File: src/rtl/simd_dotp_acc.sv
// Two-stage packed-SIMD dot product with a running accumulator.
// Stage 1 registers the lane products; stage 2 reduces them and commits the accumulator.
module simd_dotp_acc #(
    parameter int unsigned XLEN          = 32,
    parameter int unsigned ELEN          = 8,
    parameter int unsigned TRANS_ID_BITS = 3,
    parameter bit          SATURATE      = 1'b0
) (
    input  logic                     clk_i,
    input  logic                     rst_ni,
    input  logic                     flush_i,
    input  logic                     valid_i,
    output logic                     ready_o,
    input  logic [1:0]               op_i,
    input  logic                     sign_a_i,
    input  logic                     sign_b_i,
    input  logic [TRANS_ID_BITS-1:0] trans_id_i,
    input  logic [XLEN-1:0]          operand_a_i,
    input  logic [XLEN-1:0]          operand_b_i,
    input  logic [XLEN-1:0]          operand_c_i,
    output logic                     valid_o,
    input  logic                     ready_i,
    output logic [XLEN-1:0]          result_o,
    output logic [TRANS_ID_BITS-1:0] trans_id_o,
    output logic                     overflow_o
);

    localparam int unsigned LANES = XLEN / ELEN;
    localparam int unsigned PW    = 2 * ELEN + 2;
    localparam int unsigned SW    = XLEN + $clog2(LANES) + 2;

    typedef enum logic [1:0] {
        OP_DOTP     = 2'd0,
        OP_DOTP_ACC = 2'd1,
        OP_ACC_LOAD = 2'd2,
        OP_ACC_READ = 2'd3
    } op_e;

    logic                     advance;

    logic                     s1_valid_reg;
    op_e                      s1_op_reg;
    logic [XLEN-1:0]          s1_c_reg;
    logic [TRANS_ID_BITS-1:0] s1_tid_reg;
    logic signed [PW-1:0]     s1_prod_reg [LANES];
    logic signed [PW-1:0]     prod_next   [LANES];

    logic                     valid_reg;
    logic [XLEN-1:0]          result_reg;
    logic [TRANS_ID_BITS-1:0] tid_reg;
    logic                     ovf_reg;
    logic [XLEN-1:0]          acc_reg;

    logic signed [SW-1:0]     dot_sum;
    logic signed [SW-1:0]     addend;
    logic signed [SW-1:0]     final_sum;
    logic                     sum_ovf;
    logic [XLEN-1:0]          sum_res;
    logic [XLEN-1:0]          result_next;
    logic                     ovf_next;
    logic                     acc_we;

    assign advance    = ~valid_reg | ready_i;
    assign ready_o    = advance;
    assign valid_o    = valid_reg;
    assign result_o   = result_reg;
    assign trans_id_o = tid_reg;
    assign overflow_o = ovf_reg;

    // Each element widened by one bit so signed and unsigned lanes share one signed multiplier.
    generate
        for (genvar gi = 0; gi < LANES; gi++) begin : g_lane
            logic signed [ELEN:0] elem_a;
            logic signed [ELEN:0] elem_b;
            assign elem_a = {sign_a_i & operand_a_i[gi*ELEN+ELEN-1], operand_a_i[gi*ELEN +: ELEN]};
            assign elem_b = {sign_b_i & operand_b_i[gi*ELEN+ELEN-1], operand_b_i[gi*ELEN +: ELEN]};
            assign prod_next[gi] = PW'(elem_a) * PW'(elem_b);
        end
    endgenerate

    always_comb begin
        dot_sum = '0;
        for (int k = 0; k < LANES; k++) begin
            dot_sum = dot_sum + SW'(s1_prod_reg[k]);
        end
        addend    = (s1_op_reg == OP_DOTP) ? SW'($signed(s1_c_reg)) : SW'($signed(acc_reg));
        final_sum = dot_sum + addend;
        // Fits in XLEN signed only when every bit from XLEN-1 upward agrees.
        sum_ovf   = ~((&final_sum[SW-1:XLEN-1]) | ~(|final_sum[SW-1:XLEN-1]));
        if (SATURATE && sum_ovf) begin
            sum_res = final_sum[SW-1] ? {1'b1, {(XLEN-1){1'b0}}} : {1'b0, {(XLEN-1){1'b1}}};
        end else begin
            sum_res = final_sum[XLEN-1:0];
        end

        result_next = sum_res;
        ovf_next    = sum_ovf;
        acc_we      = 1'b0;
        case (s1_op_reg)
            OP_DOTP_ACC: acc_we = 1'b1;
            OP_ACC_LOAD: begin
                result_next = s1_c_reg;
                ovf_next    = 1'b0;
                acc_we      = 1'b1;
            end
            OP_ACC_READ: begin
                result_next = acc_reg;
                ovf_next    = 1'b0;
            end
            default: ;
        endcase
    end

    always_ff @(posedge clk_i or negedge rst_ni) begin
        if (!rst_ni) begin
            s1_valid_reg <= 1'b0;
            s1_op_reg    <= OP_DOTP;
            s1_c_reg     <= '0;
            s1_tid_reg   <= '0;
            for (int k = 0; k < LANES; k++) begin
                s1_prod_reg[k] <= '0;
            end
            valid_reg    <= 1'b0;
            result_reg   <= '0;
            tid_reg      <= '0;
            ovf_reg      <= 1'b0;
            acc_reg      <= '0;
        end else if (flush_i) begin
            s1_valid_reg <= 1'b0;
            valid_reg    <= 1'b0;
        end else if (advance) begin
            s1_valid_reg <= valid_i;
            s1_op_reg    <= op_e'(op_i);
            s1_c_reg     <= operand_c_i;
            s1_tid_reg   <= trans_id_i;
            for (int k = 0; k < LANES; k++) begin
                s1_prod_reg[k] <= prod_next[k];
            end
            valid_reg    <= s1_valid_reg;
            if (s1_valid_reg) begin
                result_reg <= result_next;
                tid_reg    <= s1_tid_reg;
                ovf_reg    <= ovf_next;
                // Committing here lets the very next op in stage 1 see the new value.
                if (acc_we) begin
                    acc_reg <= result_next;
                end
            end
        end
    end

endmodule

File: config.mk
export PLATFORM = ihp-sg13g2
export DESIGN_NAME = simd_dotp_acc
export DESIGN_NICKNAME = d
export VERILOG_FILES = /design/src/rtl/simd_dotp_acc.sv
export SDC_FILE = /design/constraint.sdc
export NUM_CORES = 1
export LEC_CHECK = 0
export BUFFER_PORTS_ARGS = -buffer_cell sg13g2_buf_2
export CAP_MARGIN = 20
export CORE_ASPECT_RATIO = 0.8
export CORE_MARGIN = 22
export CORE_UTILIZATION = 44
export CTS_CLUSTER_DIAMETER = 100
export DETAILED_ROUTE_END_ITERATION = 7
export HOLD_SLACK_MARGIN = 0.02
export PLACE_DENSITY = 0.64
export SETUP_SLACK_MARGIN = 0.3
export SLEW_MARGIN = 25
export SYNTH_ARGS = -nofsm -noshare
export SYNTH_HDL_FRONTEND = slang
export SYNTH_SLANG_ARGS = --single-unit
File: constraint.sdc
create_clock -name clk_i -period 3.9 [get_ports clk_i]
set_clock_uncertainty 0.05 [all_clocks]
set_input_delay 0 -clock clk_i [delete_from_list [all_inputs] [get_ports clk_i]]
set_output_delay 0 -clock clk_i [all_outputs]
set_load 0.03 [all_outputs]
==> impl_metrics.json, run 1 <==
{
  "status": "finished, violations left",
  "failed_checks": "fanout limit",
  "r2r.worst_path.cells": 20,
  "setup.worst_path.class": "reg2reg",
  "final_antenna_net_count": 0,
  "finalCriticalPeriod_ns": 3.41,
  "synth_seq_area_share_pct": 17.8,
  "wire_per_inst_um": 24.1,
  "synth_area_per_cell_um2": 11.8,
  "synth-seq-cells": 175,
  "power.density_nw_per_um2": 355,
  "finalNonFillerCells": 4202,
  "die_area_um2": 141000,
  "fin_crit_sh_pct": 87.3,
  "clk_latency_ns": 0.29,
  "cp.required_ns": 4.00,
  "clkTransAtPathRegs_ns": 0.03,
  "yosysTopAreaCellShare_pct": 17.8,
  "yosys.area.top_type": "dfrbpq_1",
  "first_iter_violations": 1256,
  "multi_input_area_um2": 34900,
  "tritoncts": "done",
  "cts_sinks": 175,
  "r2r-start": "s1_prod_reg[16]$_DFFE_PN0P_",
  "root_buffer": "buf_16",
  "area_delta_synth_final_pct": 5.46,
  "leakagePower_uw": 3.87,
  "crit_fanout": 5,
  "arrival_ns": 3.50,
  "clockBufferDepth": 3,
  "io_buffers": 145,
  "r2r_setup_slack_ns": 0.49,
  "die_y_um": 340,
  "taps": 0,
  "finalHoldViolCount": 0,
  "maxSlewViolCount": 0,
  "dr.pass1.iters": 5,
  "slew_headroom_pct": 84.9,
  "fin_nets": 4297,
  "synth_ff_type": "dfrbpq_1",
  "rsz0062_at_grt": "true",
  "min_to": "s1_prod_reg[0]$_DFFE_PN0P_",
  "fp.dieW_um": 414,
  "grt_max_degree": 17,
  "syn-cell-area_um2": 48100,
  "hold_ws_ns": 0.0749,
  "antenna_found_initial": 0,
  "drv_fanout": 1,
  "grt_overflow": 0,
  "worstSetupStartpointType": "flop",
  "hpwl_mm": 83.1,
  "drive_gt1_share_pct": 5.66,
  "synthTopCellsByCount": "590 x nand2_1, 513 x xnor2_1, 476 x o21ai_1",
  "h-tree-depth": 5,
  "yosysUniqueCellTypes": 37,
  "timing.rr.end": "acc_reg[28]$_DFFE_PN0P_",
  "num_vias": 26119,
  "drt-total-wl_mm": 101,
  "finalSetupTns_ns": 0,
  "synthCells": 4095,
  "grt_pass1_vias": 26007,
  "worstMarginPinSlew_ns": 0.379,
  "ys_warn_count": 1,
  "hold_path.startpoint": "operand_b_i[24]",
  "synth_nets": 4203,
  "hold_depth": 4,
  "cp-end-kind": "flop",
  "synth_area_leaders": "dfrbpq_1 18%, xnor2_1 15%, o21ai_1 9.0%",
  "synth.most_common_cell": "nand2_1",
  "start_util_pct": 44.2,
  "n_antenna_cell": 0,
  "holdCritPathClass": "in2reg",
  "viasPerCell": 6.22,
  "setup_viol": 0,
  "fmax_ghz": 0.294,
  "drc_errors": 0,
  "power_uw": 18000,
  "nFillCells": 6827,
  "cts_made_buffers": 49,
  "grt_use_total_pct": 9.07,
  "grt_pass1_wl_mm": 160,
  "ir_drop_uv": 16100,
  "dp.cells": 4058,
  "largest_register_ff_count": 68,
  "globalplace.congestion": 0.499,
  "maxCapViolCount": 0,
  "design.core.area_um2": 109000,
  "seqCellArea_um2": 8580,
  "io_pins": 146,
  "placement_rows": 78
}
## metrics by stage
step,utilization [%],area (um^2),setup WS [ns]
4_1_cts,46.3,50400,0.323
3_3_place_gp,43.5,47400,0.294
6_report,46.6,50800,0.494
2_1_floorplan,-,48100,0.680
5_1_grt,46.6,50800,0.236
3_5_place_dp,43.5,47400,0.186
## critical path, cell delays in order (launching register included)
cell	delay (ns)
dfrbpq_1	0.23
nand2_1	0.12
nor3_1	0.32
nor2_1	0.13
xor2_1	0.13
buf_1	0.16
a21oi_1	0.07
a21oi_1	0.12
a21oi_1	0.11
o21ai_1	0.11
nand4_1	0.13
buf_2	0.11
nor4_2	0.11
a21o_2	0.20
nand4_1	0.15
a221oi_1	0.21
a21o_1	0.17
mux2_1	0.18
nor2_1	0.12
mux2_1	0.19
a221oi_1	0.12
## per-layer routing
metal / global-route usage, % / wire length, um / vias to the layer above / part of all wire (%)
Metal1: - / - / 13844 / -
Metal2: 20.6 / 50600 / 11856 / 50
Metal3: 16.1 / 48500 / 419 / 48
Metal4: 0.00892 / 2230 / 0 / 2.2
Metal5: 0 / 0 / - / 0
## logic make-up after synthesis
| kind of cell | Yosys count | synth area share (%) |
|---|---|---|
| compound gates | 1005 | 20.6 |
| xor+xnor | 653 | 19.7 |
| mux | 141 | 5.36 |
| simple gates | 1545 | 26.7 |
| buf+inv | 576 | 9.83 |
| flops | 175 | 17.8 |
## layout make-up
| type | count | share of cell area (%) |
|---|---|---|
| flip-flops and latches | 175 | 16.9 |
| clock buffers | 49 | 4.38 |
| inverters | 110 | 1.18 |
| clock inverters | 15 | 0.161 |
| repair buffers | 509 | 8.69 |
| multi-input cells | 3344 | 68.7 |
## cell usage in the layout, fill, tap and decap left out, types with 93 or more instances in the layout
cell type and n:
a21oi_1 297, buf_1 304, xor2_1 140, nand3_1 100, nand2b_1 120, nand2_1 590
buf_2 158, nor2b_1 95, o21ai_1 476, inv_1 125, and2_1 93, dfrbpq_1 170
nor2_1 286, xnor2_1 513, mux2_1 140
## worst max path at each step
stage                           startpoint                        to  depth (start not counted)
2_1_floorplan  s1_prod_reg[19]$_DFFE_PN0P_   acc_reg[28]$_DFFE_PN0P_                         27
3_3_place_gp      s1_op_reg[1]$_DFFE_PN0P_   acc_reg[28]$_DFFE_PN0P_                         19
3_5_place_dp      s1_op_reg[1]$_DFFE_PN0P_   acc_reg[28]$_DFFE_PN0P_                         19
4_1_cts        s1_prod_reg[37]$_DFFE_PN0P_  result_o[24]$_DFFE_PN0P_                         20
5_1_grt        s1_prod_reg[16]$_DFFE_PN0P_   acc_reg[28]$_DFFE_PN0P_                         20
6_report       s1_prod_reg[16]$_DFFE_PN0P_   acc_reg[28]$_DFFE_PN0P_                         20
## repair_timing
| action | in CTS | in global routing |
|---|---|---|
| hold buffers | 43 | 0 |
| setup buffers | 5 | 32 |
| hold endpoints to repair | 44 | 0 |
| pin swaps | 4 | 23 |
| endpoints found under the setup margin | 4 | 27 |
| gates resized for setup | 0 | 12 |
## where the power goes
| group | switching (uW) | internal, uW |
|---|---|---|
| clock network | 733 | 1830 |
| registers | 421 | 3320 |
| logic | 6840 | 4880 |
| total | 7990 | 10000 |
Power figures use the tool's default switching activity.
==> inputs of run 2 (changes only) <==
- CTS_BUF_LIST: default -> sg13g2_buf_2 sg13g2_buf_4 sg13g2_buf_8
==> run 2 against run 1 <==
Effect of this change:
- the flow still finishes with violations (fanout limit)
- power decreased by 7.1%
- core utilization decreased by 0.99 points
- via count decreased by 0.27%
- non-clock buffer count unchanged
- combinational power about the same
- critical path type unchanged
- critical endpoint is now result_o[24]$_DFFE_PN0P_
==> impl_metrics.json, run 2 (synthesized netlist as in run 1, its figures left out) <==
{
  "r2r-start": "s1_op_reg[1]$_DFFE_PN0P_",
  "worstMarginPinSlew_ns": 0.399,
  "design.core.area_um2": 109000,
  "root_buffer": "buf_8",
  "grt_use_total_pct": 8.99,
  "clk_latency_ns": 0.32,
  "clkTransAtPathRegs_ns": 0.03,
  "fmax_ghz": 0.296,
  "final_antenna_net_count": 0,
  "path_common_cell": "o21ai_1",
  "placement_rows": 78,
  "grt_pass1_wl_mm": 159,
  "crit_chain": "nor2_2 > buf_8 > buf_1 > mux2_1 > a21o_1 > a21o_1 > a22oi_1 > inv_1 > a221oi_1 > nor2b_1 > o21ai_1 > nand4_1 > nand3_1 > a221oi_1 > buf_2 > buf_1 > inv_1 > a21oi_1 > a21oi_2 > xnor2_1 > o21ai_1 > o21ai_1",
  "slowest_delay_ns": 0.31,
  "leakagePower_uw": 3.90,
  "hpwl_mm": 83.1,
  "power_uw": 16800,
  "clockBufferDepth": 3,
  "grt_max_degree": 17,
  "num_vias": 26049,
  "drc_errors": 0,
  "drv_fanout": 1,
  "endpoint": "result_o[24]$_DFFE_PN0P_",
  "grt_pass1_vias": 25919,
  "mostFrequentLayoutCells": "590 x nand2_1, 513 x xnor2_1, 476 x o21ai_1",
  "ir_drop_uv": 9570,
  "final_common_cell": "nand2_1",
  "finalCriticalPeriod_ns": 3.38,
  "io_pins": 146,
  "fp.dieW_um": 414,
  "h-tree-depth": 5,
  "cts_made_buffers": 49,
  "failed_checks": "fanout limit",
  "status": "finished, violations left",
  "io_buffers": 145,
  "finalHoldViolCount": 0,
  "cts_sinks": 175,
  "first_iter_violations": 1206,
  "antenna_found_initial": 0,
  "die_area_um2": 141000,
  "setup.worst_path.class": "reg2reg",
  "drive_gt1_share_pct": 5.62,
  "largest_register_ff_count": 68,
  "viasPerCell": 6.20,
  "maxSlewViolCount": 0,
  "die_y_um": 340,
  "n_antenna_cell": 0,
  "area_delta_synth_final_pct": 3.22,
  "slew_headroom_pct": 84.1,
  "maxCapViolCount": 0,
  "tritoncts": "done",
  "cp-end-kind": "flop",
  "r2r.worst_path.cells": 22,
  "taps": 0,
  "utilization_pct": 45.6,
  "arrival_ns": 3.51,
  "dr.pass1.iters": 5,
  "r2r_setup_slack_ns": 0.52,
  "fin_crit_sh_pct": 86.6,
  "finalSetupTns_ns": 0,
  "grt_overflow": 0,
  "critPathBufInv": 6,
  "drt-total-wl_mm": 101,
  "nFillCells": 6934,
  "fin_nets": 4297,
  "power.density_nw_per_um2": 337,
  "timing.rr.end": "result_o[24]$_DFFE_PN0P_",
  "holdCritPathClass": "in2reg",
  "worstSetupStartpointType": "flop",
  "start_util_pct": 44.2,
  "crit_slowest_cell": "a221oi_1",
  "rsz0062_at_grt": "true",
  "crit_cells": 22,
  "globalplace.congestion": 0.499,
  "crit_family": "compound AO/OA/AOI/OAI gates",
  "crit_start": "s1_op_reg[1]$_DFFE_PN0P_",
  "cp.required_ns": 4.03,
  "wire_per_inst_um": 23.9,
  "setup_viol": 0,
  "crit_fanout": 8
}
[run 2: cell count changes in the layout (fill, tap and decap cells not counted)]
cell | previous run | this run
a21o_1 | 92 | 91
a21oi_2 | 4 | 5
buf_16 | 49 | 0
buf_8 | 1 | 50
buf_2 | 158 | 156
buf_4 | 3 | 1
buf_1 | 304 | 308
a21oi_1 | 297 | 296
a21o_2 | 1 | 2
[run 2: how the worst min path moves through the flow]
stage,from,endpoint,slack (ns),cells after the start
after global placement,flush_i,valid_o$_DFFE_PN0P_,0.09,2
after floorplan,flush_i,valid_o$_DFFE_PN0P_,0.003,1
after detailed placement,flush_i,valid_o$_DFFE_PN0P_,0.09,2
final,operand_b_i[24],s1_prod_reg[0]$_DFFE_PN0P_,0.05,4
after global routing,operand_b_i[24],s1_prod_reg[0]$_DFFE_PN0P_,0.06,4
after CTS,operand_b_i[24],s1_prod_reg[0]$_DFFE_PN0P_,0.04,4
[run 2: area by class of cell]
type                    instances  area [um^2]  area share [%]
inverters                     110          599            1.21
flip-flops and latches        175         8580            17.3
clock inverters                15         81.6           0.164
clock buffers                  49         1160            2.33
repair buffers                509         4390            8.84
multi-input cells            3344        34900            70.2
[run 2: tightest hold or removal path: stages]
cell and delay (ns):
buf_2 0.10, buf_1 0.15, nand3_1 0.07, o21ai_1 0.05
[run 2: timing repair]
action                                  4_1_cts  5_1_grt
gates cloned                                  0        0
gates resized for setup                       0       14
pin swaps                                     2       26
hold endpoints to repair                     44        0
setup buffers                                 3       34
hold buffers                                 43        0
endpoints found under the setup margin        5       26
[run 2: metal layers]
metal	up-vias	global-route usage, %	routed length, um
Metal1	13840	-	-
Metal5	-	0	15
Metal2	11790	20.2	49600
Metal3	415	16.1	48500
Metal4	4	0	2450
[run 2: power by group]
part / total, uW / internal, uW / switching, uW
sequential: 3730 / 3310 / 416
clock: 1510 / 932 / 578
combinational: 11500 / 4740 / 6770
[run 2: metrics by stage]
step | hold slack (ns) | cell area, um^2 | setup WS, ns | cells
after global placement | 0.0860 | 47400 | 0.294 | 4058
after floorplan | 0.00272 | 48100 | 0.680 | 4095
final | 0.0511 | 49700 | 0.524 | 4202
after CTS | 0.0367 | 49400 | 0.336 | 4168
after global routing | 0.0552 | 49700 | 0.265 | 4202
after detailed placement | 0.0867 | 47400 | 0.186 | 4058
